`config.mk`:
```
export PLATFORM = asap7
export DESIGN_NAME = ct_divider
export DESIGN_NICKNAME = d
export VERILOG_FILES = /design/src/rtl/ct_divider.sv
export SDC_FILE = /design/constraint.sdc
export NUM_CORES = 1
export LEC_CHECK = 0
export ABC_CLOCK_PERIOD_IN_PS = 656
export BUFFER_PORTS_ARGS = -buffer_cell BUFx2_ASAP7_75t_R
export CAP_MARGIN = 20
export CORE_AREA = 3 3 15.1 15.3
export CORNER = TC
export CTS_CLUSTER_DIAMETER = 15
export CTS_CLUSTER_SIZE = 14
export DETAILED_ROUTE_END_ITERATION = 7
export DIE_AREA = 0 0 18.1 18.3
export GPL_TIMING_DRIVEN = 0
export PLACE_DENSITY = 0.75
export RECOVER_POWER = 100
export SYNTH_ARGS = -nofsm -noshare
export SYNTH_HDL_FRONTEND = slang
export SYNTH_SLANG_ARGS = --single-unit
```
`constraint.sdc`:
```
# times in ps, capacitances in fF
create_clock -name clk -period 656 [get_ports clk]
set_clock_uncertainty 20 [all_clocks]
set_input_delay 131.2 -clock clk [delete_from_list [all_inputs] [get_ports clk]]
set_output_delay 131.2 -clock clk [all_outputs]
set_load 1 [all_outputs]
```
`src/rtl/ct_divider.sv`:
```
// Constant-time unsigned restoring divider: one quotient bit per cycle, always WIDTH cycles.
// Results stay registered until the next completion so the initiator can sample them on finish.
module ct_divider #(
    parameter int WIDTH = 16
) (
    input  logic             clk,
    input  logic             rst_n,
    input  logic             start,
    input  logic [WIDTH-1:0] dividend,
    input  logic [WIDTH-1:0] divisor,
    output logic [WIDTH-1:0] quotient,
    output logic [WIDTH-1:0] remainder,
    output logic             finish
);

    localparam int CNT_W = $clog2(WIDTH);
    localparam logic [CNT_W-1:0] LAST = CNT_W'(WIDTH - 1);
    localparam logic [0:0] IDLE = 1'b0;
    localparam logic [0:0] CALC = 1'b1;

    logic [0:0]       state;
    logic [CNT_W-1:0] cnt;
    logic [WIDTH-1:0] quo_w;
    logic [WIDTH-1:0] dvsr;
    // The restored partial remainder is always below the divisor (or, for a zero divisor,
    // holds at most the dividend), so its extra top bit is always zero and is not stored.
    logic [WIDTH-1:0] rem_w;

    logic [WIDTH:0]   shifted;
    logic [WIDTH:0]   diff;
    logic [WIDTH-1:0] rem_next;
    logic [WIDTH-1:0] quo_next;

    // The subtraction is always evaluated and the outcome picked by a mux, never a branch.
    always_comb begin
        shifted  = {rem_w, quo_w[WIDTH-1]};
        diff     = shifted - {1'b0, dvsr};
        rem_next = diff[WIDTH] ? shifted[WIDTH-1:0] : diff[WIDTH-1:0];
        quo_next = {quo_w[WIDTH-2:0], ~diff[WIDTH]};
    end

    always_ff @(posedge clk or negedge rst_n) begin
        if (!rst_n) begin
            state     <= IDLE;
            cnt       <= '0;
            quo_w     <= '0;
            dvsr      <= '0;
            rem_w     <= '0;
            quotient  <= '0;
            remainder <= '0;
            finish    <= 1'b0;
        end else begin
            finish <= 1'b0;
            if (state == IDLE) begin
                if (start) begin
                    state <= CALC;
                    quo_w <= dividend;
                    dvsr  <= divisor;
                    rem_w <= '0;
                    cnt   <= '0;
                end
            end else begin
                quo_w <= quo_next;
                rem_w <= rem_next;
                cnt   <= cnt + 1'b1;
                if (cnt == LAST) begin
                    state     <= IDLE;
                    quotient  <= quo_next;
                    remainder <= rem_next;
                    finish    <= 1'b1;
                end
            end
        end
    end

endmodule
```
==> summary.txt, run 1 <==
Critical path
  – CP Cell Sequence: INVx1 -> AND2x2 -> FAx1 -> MAJx2 -> OA211x2 -> OAI21x1 -> AO21x1 -> BUFx2 -> AND3x1 -> AO21x1 -> OA21x2
  – Worst path bufs/invs: 2
  – Reg2reg end: remainder[12]
  – R2R depth: 11
  – Most common cell on crit path: AO21x1
  – Path type of the worst setup path: reg -> reg
  – Max incr delay on CP: 74 ps
  – Worst endpoint required time: 686 ps
  – Critical path's top delay family: compound AO/OA/AOI/OAI gates
  – Arr. time, crit path: 455 ps
  – Endpoint class of the critical path: register
  – Worst Path Max Fanout: 10
  – Worst setup path startpoint: dvsr[0]
  – Reg2reg start: dvsr[0]
  – CP startpoint kind: register
  – CP max-delay cell: DFFASRHQNx1
  – FF-to-FF setup slack: 230 ps
  – Levels on crit path: 11

Routing
  – Vias: 5292
  – TritonRoute pass-1 iters: 4
  – Final wirelength: 1620 um
  – WL/cell: 2.13 um
  – ANT nets after route: 0
  – DRC violations left: 0
  – Via density: 6.96
  – Routed wl M4: 176 um
  – Starting DRT DRC Count: 161
  – M3 wire length: 779 um
  – M2 Wirelength: 611 um
  – Top layer in use: M5

Floorplan
  – Die Y: 18.3 um
  – Starting utilization of the core area: 0.516
  – Die area: 331 um2
  – IO Count: 68
  – Site Rows: 44
  – Core area: 143 um2
  – Die width: 18.1 um

Timing
  – Setup WS post-layout: 230 ps
  – Slew @ Worst Pin: 186 ps
  – Max Transition Viols Final: 0
  – Final hold vios: 0
  – WHS: 38.2 ps
  – Final worst path period share: 0.649
  – Clock period minus worst slack: 426 ps
  – Fmax: 2.35 GHz
  – RSZ-0062 raised after global routing: false
  – Final setup vio count: 0
  – Setup TNS: 0 ps
  – Slew HR: 0.419

Logic synthesis
  – Synth cell types: 39
  – Synthesis Warnings: 1
  – Mapped Cells: 503
  – Synth Flop Type: DFFASRHQNx1
  – Seq/Total Area, Yosys: 0.441
  – Average cell area after synthesis: 0.147 um2
  – Synthesized area: 73.9 um2
  – Async set-or-reset flop fraction in the synthesized netlist: 1.00
  – Synthesized flop and latch total: 86

Place
  – Buffers on Ports: 66
  – RePlAce Congestion: 0.552
  – Pre-CTS WS: 252 ps
  – DP Area: 85.7 um2
  – Detailed placement HPWL: 1290 um

Pwr
  – Power density over the cells: 13800 nW/um2
  – Pleak: 55.6 nW
  – Peak VDD IR: 0.00307 V

Clock network
  – Clock Path Buffers: 2
  – CTS root buf: BUFx4
  – Max H-tree Level: 3
  – Hold buffers post-CTS: 0
  – Clock slew at the register clock pins of the worst setup and hold paths: 28 ps
  – Post-CTS setup buffers: 0
  – Post_cts resized: 0
  – CTS tree: built
  – Inserted Clock Buffers: 9
  – Clk Latency, worst-skew pair: 66 ps
  – Clock sinks: 86

Global routing
  – Total track usage: 0.0580
  – Largest net degree at the start of global routing: 42
  – Vias in the first global route: 4823
  – Grt total ovfl: 0
  – First-pass GRT wire length: 2480 um

Finish
  – Area of the multi-input gates: 36.7 um2
  – Fill cell count: 746
  – Share of post-route cells with drive strength above 1: 0.342
  – Layout area overhead: 17.4%
  – Fin area: 86.7 um2
  – Number of diodes: 0
  – Nets@finish: 703
  – Sequential cell area: 32.6 um2

Job
  – Max-Cap Viols: 0

Run status
  – Status: complete, no violations

Min path
  – Worst min-delay path class: in -> async
==> state kept, by name (all words and copies together) (netlist names) <==
signal,cells
cnt,4
quotient,16
dvsr,16
remainder,16
finish,1
quo_w,16
state,1
rem_w,16
==> metrics by stage <==
step	util	power, mW	instances
2_1_floorplan	-	0.996	588
3_3_place_gp	0.594	1.10	742
3_5_place_dp	0.599	1.12	744
4_1_cts	0.612	1.21	760
5_1_grt	0.606	1.25	760
6_report	0.606	1.20	760
==> cells in the mapped netlist, types with 7 or more instances <==
cell type    number  area, um2
DFFASRHQNx1      86       32.6
OR2x2            13       1.14
OA211x2          25       2.92
AO32x1            7      0.816
OA21x2           23       2.35
NAND2x1          41       3.59
OAI22x1           8       1.17
INVx1            58       2.54
XNOR2x2          17       2.73
NOR2x1           25       2.19
AOI21x1          25       2.92
OR3x1            11      0.962
XNOR2x1          13       2.27
AO21x1           35       3.06
BUFx2            20       1.46
AO22x1           14       1.84
AND2x2           28       2.45
AND3x1           11      0.962
==> power by group <==
part / internal (mW) / switching, mW / total (mW)
clock: 0.0407 / 0.0584 / 0.0991
combinational: 0.390 / 0.342 / 0.732
sequential: 0.282 / 0.0868 / 0.369
==> placed cells by master (no fill, tap or decap), types with 13 or more instances in the layout <==
master / synthesis / routed
OR2x2: 13 / 13
AO22x1: 14 / 14
XNOR2x2: 17 / 17
NAND2x1: 41 / 41
AO21x1: 35 / 36
OA211x2: 25 / 25
OA21x2: 23 / 23
AOI21x1: 25 / 25
NOR2x1: 25 / 25
DFFASRHQNx1: 86 / 86
AND2x2: 28 / 29
BUFx2: 20 / 90
INVx1: 58 / 58
XNOR2x1: 13 / 13
TIEHIx1: 1 / 86
==> cell families after synthesis <==
logic type	share of synthesized area
compound gates	0.238
xor+xnor	0.0764
buf+inv	0.0604
fa+ha+maj	0.00809
other cells	0.000592
flops	0.441
simple gates	0.175
==> final cells by class <==
class / instances / area share
timing repair buffer: 68 / 0.0572
sequential: 86 / 0.376
inverter: 59 / 0.0299
multi-input combinational: 334 / 0.423
buffer: 23 / 0.0202
clock buffer: 11 / 0.0150
clock inverter: 5 / 0.00572
tie: 86 / 0.0434
tap: 88 / 0.0296
==> how the worst max path moves through the flow <==
stage                          endpoint
final                     remainder[12]
after global placement        rem_w[11]
after CTS                      rem_w[7]
after global routing      remainder[15]
after floorplan                rem_w[8]
after detailed placement   remainder[7]
==> per-layer routing <==
| metal | vias to the layer above | track usage |
|---|---|---|
| M7 | - | 0 |
| M6 | 0 | 0 |
| M5 | 0 | 0.0179 |
| M4 | 40 | 0.0207 |
| M3 | 332 | 0.114 |
| M2 | 2990 | 0.130 |
| M1 | 1930 | - |
Note: power is estimated with default switching activity, not from simulation.
==> run 2, diff against run 1 <==
--- a/config.mk
+++ b/config.mk
@@ -5,7 +5,7 @@
 export SDC_FILE = /design/constraint.sdc
 export NUM_CORES = 1
 export LEC_CHECK = 0
-export ABC_CLOCK_PERIOD_IN_PS = 656
+export ABC_CLOCK_PERIOD_IN_PS = 370
 export BUFFER_PORTS_ARGS = -buffer_cell BUFx2_ASAP7_75t_R
 export CAP_MARGIN = 20
 export CORE_AREA = 3 3 15.1 15.3
@@ -15,7 +15,7 @@
 export DETAILED_ROUTE_END_ITERATION = 7
 export DIE_AREA = 0 0 18.1 18.3
 export GPL_TIMING_DRIVEN = 0
-export PLACE_DENSITY = 0.75
+export PLACE_DENSITY = 0.77
 export RECOVER_POWER = 100
 export SYNTH_ARGS = -nofsm -noshare
 export SYNTH_HDL_FRONTEND = slang
==> constraint.sdc (replaced) <==
# times in ps, capacitances in fF
create_clock -name clk -period 370 [get_ports clk]
set_clock_uncertainty 20 [all_clocks]
set_input_delay 74 -clock clk [delete_from_list [all_inputs] [get_ports clk]]
set_output_delay 74 -clock clk [all_outputs]
set_load 1 [all_outputs]
==> run 2 against run 1 <==
The run now ends with negative setup slack unresolved. Worst hold slack got worse by 34 ps. Non-clock buffer count is 21 higher. Clock power grew 74%. Critical path depth unchanged. Utilization increased by 1.6 points. Power up 82%. Cell count is 2.8% higher. Cell area is 2.7% higher. Maximum frequency grew 7.3%. Critical path type unchanged. Critical endpoint is now rem_w[12]. Largest power group unchanged.
==> summary.txt, run 2 (synthesis gave the netlist of run 1 again) <==
Critical path
  – Worst Path Max Fanout: 5 (-5)
  – CP startpoint kind: register
  – Path type of the worst setup path: reg -> reg
  – Arr. time, crit path: 427 ps (-28 ps)
  – Endpoint class of the critical path: register
  – Worst endpoint required time: 401 ps (-285 ps)

Finish
  – Nets@finish: 724 (+3.0%)
  – Number of diodes: 0 (unchanged)
  – Highest-count cells in the layout ignoring fill and taps: 101 x BUFx2, 86 x DFFASRHQNx1, 86 x TIEHIx1
  – Post-route insts no fill: 781 (+2.8%)
  – Sequential cell area: 32.6 um2 (unchanged)
  – Commonest non-fill, non-tap cell in the layout: BUFx2
  – Share of post-route cells with drive strength above 1: 0.365 (+0.0228)
  – Fin area: 89.0 um2 (+2.7%)
  – Fill cell count: 760 (+1.9%)
  – Layout area overhead: 20.5%
  – Area of the multi-input gates: 36.8 um2 (+0.24%)

Timing
  – Setup TNS: -623 ps (-623 ps)
  – Final setup vio count: 32 (+32)
  – WHS: 4.21 ps (-34.0 ps)
  – Max Transition Viols Final: 0 (unchanged)
  – Fmax: 2.52 GHz (+7.3%)
  – Clock period minus worst slack: 397 ps (-29.1 ps)
  – RSZ-0062 raised after global routing: true
  – Final worst path period share: 1.07 (+0.423)
  – Slew HR: 0.475 (+0.0554)
  – Slew @ Worst Pin: 168 ps (-17.7 ps)
  – Setup WS post-layout: -26.5 ps (-257 ps)
  – Final hold vios: 0 (unchanged)

Clock network
  – Clock slew at the register clock pins of the worst setup and hold paths: 28 ps (about the same)
  – CTS tree: built
  – Max H-tree Level: 3 (unchanged)
  – Inserted Clock Buffers: 9 (unchanged)
  – Clock sinks: 86 (unchanged)
  – CTS root buf: BUFx4
  – Clk Latency, worst-skew pair: 68 ps (about the same)
  – Clock Path Buffers: 2 (unchanged)

Routing
  – Vias: 5358 (+1.2%)
  – WL/cell: 2.05 um (-3.4%)
  – DRC violations left: 0 (unchanged)
  – Final wirelength: 1600 um (-0.74%)
  – Starting DRT DRC Count: 135 (-16%)
  – ANT nets after route: 0 (unchanged)
  – TritonRoute pass-1 iters: 4 (unchanged)
  – Via density: 6.86 (-1.5%)

Place
  – Dpl cells: 744 (unchanged)
  – RePlAce Congestion: 0.552 (about the same)
  – Pre-CTS WS: -34.4 ps (-287 ps)
  – Detailed placement HPWL: 1250 um (-3.3%)
  – DP Area: 85.6 um2 (-0.10%)
  – Buffers on Ports: 66 (unchanged)

Pwr
  – Reg power frac: 0.298 (-0.010)
  – Clk network pwr share: 0.079 (-0.004)
  – Power density over the cells: 24500 nW/um2 (+77%)
  – Switch Pwr: 0.882 mW (+81%)
  – Peak VDD IR: 0.00580 V (+89%)
  – Pleak: 58.0 nW (+4.2%)
  – Logic pwr share: 0.623 (+0.013)
  – Internal: 1.30 mW (+82%)
  – Net Sw Frac: 0.404 (-0.00172)

Floorplan
  – IO Count: 68 (unchanged)
  – Core area: 143 um2 (unchanged)
  – Die Y: 18.3 um (unchanged)
  – Die width: 18.1 um (unchanged)
  – Die area: 331 um2 (unchanged)
  – Site Rows: 44 (unchanged)
  – Starting utilization of the core area: 0.516 (unchanged)

Min path
  – Worst min-delay path class: in -> reg

Run status
  – Status: complete, but fails checks
  – Failing checks: negative setup slack

Global routing
  – Total track usage: 0.0579 (-0.0000821)
  – First-pass GRT wire length: 2480 um (-0.36%)
  – Vias in the first global route: 4840 (+0.35%)
  – Largest net degree at the start of global routing: 40 (-4.8%)
  – Grt total ovfl: 0 (unchanged)

Job
  – Max-Cap Viols: 0 (unchanged)
## run 2: worst paths after layout
check / start / end / slack (ps) / depth (start not counted)
setup / recovery: dvsr[0] / rem_w[12] / -27 / 11
hold / removal: divisor[2] / dvsr[2] / 4 / 2
hold reg to reg: remainder[13] / remainder[13] / 36 / 1
min in group asynchronous: rst_n / remainder[4] / 11 / 2
setup reg to reg: dvsr[0] / rem_w[12] / -27 / 11
max in group asynchronous: rst_n / quo_w[2] / 103 / 4
## run 2: cell type report
cell class                 count  share of cell area
sequential                    86               0.366
tie                           86              0.0423
multi-input combinational    334               0.413
tap                           88              0.0288
clock buffer                  10              0.0123
buffer                        23              0.0213
inverter                      59              0.0292
clock inverter                 6              0.0120
timing repair buffer          89              0.0749
## run 2: critical path, stage by stage, from the launching register on
cell	delay, ps
DFFASRHQNx1	72
INVx1	18
AND2x2	24
FAx1	21
MAJx2	38
OA211x2	36
OAI21x1	19
AO21x2	36
BUFx6f	25
AND3x1	25
AO21x1	22
OA21x2	24
## run 2: routing by layer
| metal | up-vias | routed length [um] | GRT usage |
|---|---|---|---|
| M2 | 2946 | 547 | 0.126 |
| M7 | - | 0 | 0 |
| M5 | 0 | 89 | 0.0281 |
| M6 | 0 | 0 | 0 |
| M3 | 377 | 767 | 0.109 |
| M1 | 1966 | - | - |
| M4 | 69 | 198 | 0.0211 |
## run 2: power by group through the flow
stage	logic [mW]	registers (mW)	clock network [mW]
2_1_floorplan	1.13	0.639	0
3_5_place_dp	1.32	0.664	0
4_1_cts	1.35	0.650	0.174
6_report	1.36	0.650	0.172
3_3_place_gp	1.30	0.661	0
5_1_grt	1.43	0.661	0.182
## run 2: timing repair
item	4_1_cts	5_1_grt
hold endpoints to repair	23	12
setup buffers	5	2
cloned	1	0
pin swaps	7	11
hold buffers	1	12
endpoints found under the setup margin	33	35
gates resized for setup	1	2
## run 2: stage by stage
step | power (mW) | util
after floorplan | 1.77 | -
after global placement | 1.96 | 0.594
after detailed placement | 1.98 | 0.599
after CTS | 2.17 | 0.618
after global routing | 2.27 | 0.622
final | 2.18 | 0.622
==> run 3, diff against run 2 <==
--- a/config.mk
+++ b/config.mk
@@ -8,14 +8,16 @@
 export ABC_CLOCK_PERIOD_IN_PS = 370
 export BUFFER_PORTS_ARGS = -buffer_cell BUFx2_ASAP7_75t_R
 export CAP_MARGIN = 20
-export CORE_AREA = 3 3 15.1 15.3
+export CELL_PAD_IN_SITES_DETAIL_PLACEMENT = 1
+export CELL_PAD_IN_SITES_GLOBAL_PLACEMENT = 1
+export CORE_AREA = 3 3 16.3 16.5
 export CORNER = TC
 export CTS_CLUSTER_DIAMETER = 15
 export CTS_CLUSTER_SIZE = 14
 export DETAILED_ROUTE_END_ITERATION = 7
-export DIE_AREA = 0 0 18.1 18.3
+export DIE_AREA = 0 0 19.3 19.5
 export GPL_TIMING_DRIVEN = 0
-export PLACE_DENSITY = 0.77
+export PLACE_DENSITY = 0.79
 export RECOVER_POWER = 100
 export SYNTH_ARGS = -nofsm -noshare
 export SYNTH_HDL_FRONTEND = slang
==> run 3 against run 2 <==
The run still ends with negative setup slack unresolved. Flip-flop and latch count unchanged. Largest power group unchanged. Global-route usage shrank 0.13 points. First-iteration DRC count shrank 37%. Non-clock buffer count up 2. Cell count is 1.5% higher. Highest routed layer unchanged. Routed wire length grew 12%. Count of clock-buffer cells in the layout rose by 2. Utilization is 11 points lower. Worst hold slack lost 0.71 ps.
==> summary.txt, run 3 (synthesis gave the netlist of run 1 again) <==
Job
  – Max-Cap Viols: 0 (unchanged)

Floorplan
  – IO Count: 68 (unchanged)
  – Die width: 19.3 um (+6.6%)
  – Starting utilization of the core area: 0.422 (-0.0943)
  – Site Rows: 49 (+11%)
  – Die area: 376 um2 (+14%)
  – Die Y: 19.5 um (+6.6%)
  – Core area: 175 um2 (+22%)

Pwr
  – Net Sw Frac: 0.404 (-0.000769)
  – Reg power frac: 0.293 (-0.005)
  – Internal: 1.33 mW (+2.1%)
  – Total power: 2.22 mW (+1.9%)
  – Pleak: 58.5 nW (+0.99%)
  – Switch Pwr: 0.898 mW (+1.8%)
  – Power density over the cells: 24900 nW/um2 (+1.5%)
  – Peak VDD IR: 0.00555 V (-4.3%)
  – Clk network pwr share: 0.081 (+0.002)
  – Logic pwr share: 0.626 (+0.003)

Routing
  – Starting DRT DRC Count: 85 (-37%)
  – M3 wire length: 904 um (+18%)
  – Via density: 6.73 (-1.9%)
  – TritonRoute pass-1 iters: 4 (unchanged)
  – Final wirelength: 1790 um (+12%)
  – ANT nets after route: 0 (unchanged)
  – Vias: 5338 (-0.37%)
  – WL/cell: 2.26 um (+10%)
  – Routed wl M4: 162 um (-18%)
  – DRC violations left: 0 (unchanged)
  – M2 Wirelength: 680 um (+24%)

Min path
  – Worst min-delay path class: in -> reg

Place
  – Detailed placement HPWL: 1400 um (+12%)
  – Dpl cells: 754 (+1.3%)
  – Pre-CTS WS: -35.5 ps (-1.05 ps)
  – Buffers on Ports: 66 (unchanged)
  – RePlAce Congestion: 0.560 (+1.6%)

Critical path
  – Endpoint class of the critical path: register
  – Path type of the worst setup path: reg -> reg
  – Worst endpoint required time: 396 ps (-5 ps)
  – FF-to-FF setup slack: -25 ps (about the same)
  – Worst Path Max Fanout: 5 (unchanged)
  – CP startpoint kind: register
  – Arr. time, crit path: 421 ps (-6 ps)

Run status
  – Status: complete, but fails checks
  – Failing checks: negative setup slack

Timing
  – Final setup vio count: 32 (unchanged)
  – Slew HR: 0.413 (-0.0614)
  – WHS: 3.50 ps (-0.713 ps)
  – Final worst path period share: 1.07 (-0.00310)
  – Setup TNS: -595 ps (+28.0 ps)
  – RSZ-0062 raised after global routing: true
  – Slew @ Worst Pin: 188 ps (+19.6 ps)
  – Fmax: 2.53 GHz (+0.29%)
  – Final hold vios: 0 (unchanged)
  – Clock period minus worst slack: 395 ps (-1.15 ps)
  – Setup WS post-layout: -25.4 ps (+1.15 ps)
  – Max Transition Viols Final: 0 (unchanged)

Global routing
  – Vias in the first global route: 4979 (+2.9%)
  – Largest net degree at the start of global routing: 39 (-2.5%)
  – Grt total ovfl: 0 (unchanged)
  – First-pass GRT wire length: 2730 um (+10%)
  – Total track usage: 0.0566 (-0.00133)

Clock network
  – Inserted Clock Buffers: 9 (unchanged)
  – Clk Latency, worst-skew pair: 67 ps (about the same)
  – Clock Path Buffers: 2 (unchanged)
  – Max H-tree Level: 3 (unchanged)
  – Clock slew at the register clock pins of the worst setup and hold paths: 28 ps (about the same)
  – CTS root buf: BUFx4
  – CTS tree: built
  – Clock sinks: 86 (unchanged)

Finish
  – Post-route insts no fill: 793 (+1.5%)
  – Share of post-route cells with drive strength above 1: 0.367 (+0.00183)
  – Highest-count cells in the layout ignoring fill and taps: 101 x BUFx2, 86 x DFFASRHQNx1, 86 x TIEHIx1
  – Layout area overhead: 21.1%
  – Number of diodes: 0 (unchanged)
  – Nets@finish: 726 (+0.28%)
  – Commonest non-fill, non-tap cell in the layout: BUFx2
## run 3: worst max-delay path, cell delays in order (launching register included)
cell         delay [ps]
DFFASRHQNx1          67
INVx1                15
AND2x2               24
FAx1                 26
MAJx2                37
OA211x2              30
OAI21x1              14
AO21x2               37
BUFx2                31
AO21x1               27
XNOR2x1              26
OAI22x1              18
## run 3: routing by layer
layer,part of all wire,up-vias,GRT usage
M1,-,1974,-
M2,0.38,3072,0.124
M3,0.50,247,0.115
M4,0.090,45,0.0200
M5,0.025,0,0.0162
M6,0,0,0
M7,0,-,0
## run 3: final timing paths
path | startpoint | to | cells after the start
min reg2reg | quo_w[1] | quo_w[2] | 1
min in group asynchronous | rst_n | quo_w[11] | 3
max reg2reg | dvsr[0] | rem_w[5] | 11
min | divisor[4] | dvsr[4] | 2
max | dvsr[0] | rem_w[5] | 11
max in group asynchronous | rst_n | dvsr[1] | 4
## run 3: what timing repair did
item	CTS	global route
hold buffers	3	9
hold endpoints to repair	16	9
pin swaps	12	2
gates cloned	1	1
endpoints found under the setup margin	33	37
gates resized for setup	5	3
setup buffers	7	2
## run 3: power groups by stage
stage	registers, mW	logic [mW]	clock network, mW
2_1_floorplan	0.639	1.13	0
3_3_place_gp	0.660	1.31	0
3_5_place_dp	0.663	1.33	0
4_1_cts	0.652	1.39	0.183
5_1_grt	0.663	1.46	0.190
6_report	0.652	1.39	0.181
## run 3: through the flow
| stage | util | cell area [um2] |
|---|---|---|
| after floorplan | - | 77.6 |
| after global placement | 0.487 | 85.3 |
| after detailed placement | 0.491 | 85.9 |
| after CTS | 0.509 | 89.0 |
| after global routing | 0.511 | 89.4 |
| final | 0.511 | 89.4 |
## run 3: final cells by class
type	instances	area (um2)
fill	1215	85.6
multi-input combinational	334	36.8
sequential	86	32.6
timing repair buffer	91	6.90
tie	86	3.76
tap	98	2.86
inverter	59	2.60
buffer	23	1.91
clock buffer	12	1.40
clock inverter	4	0.642
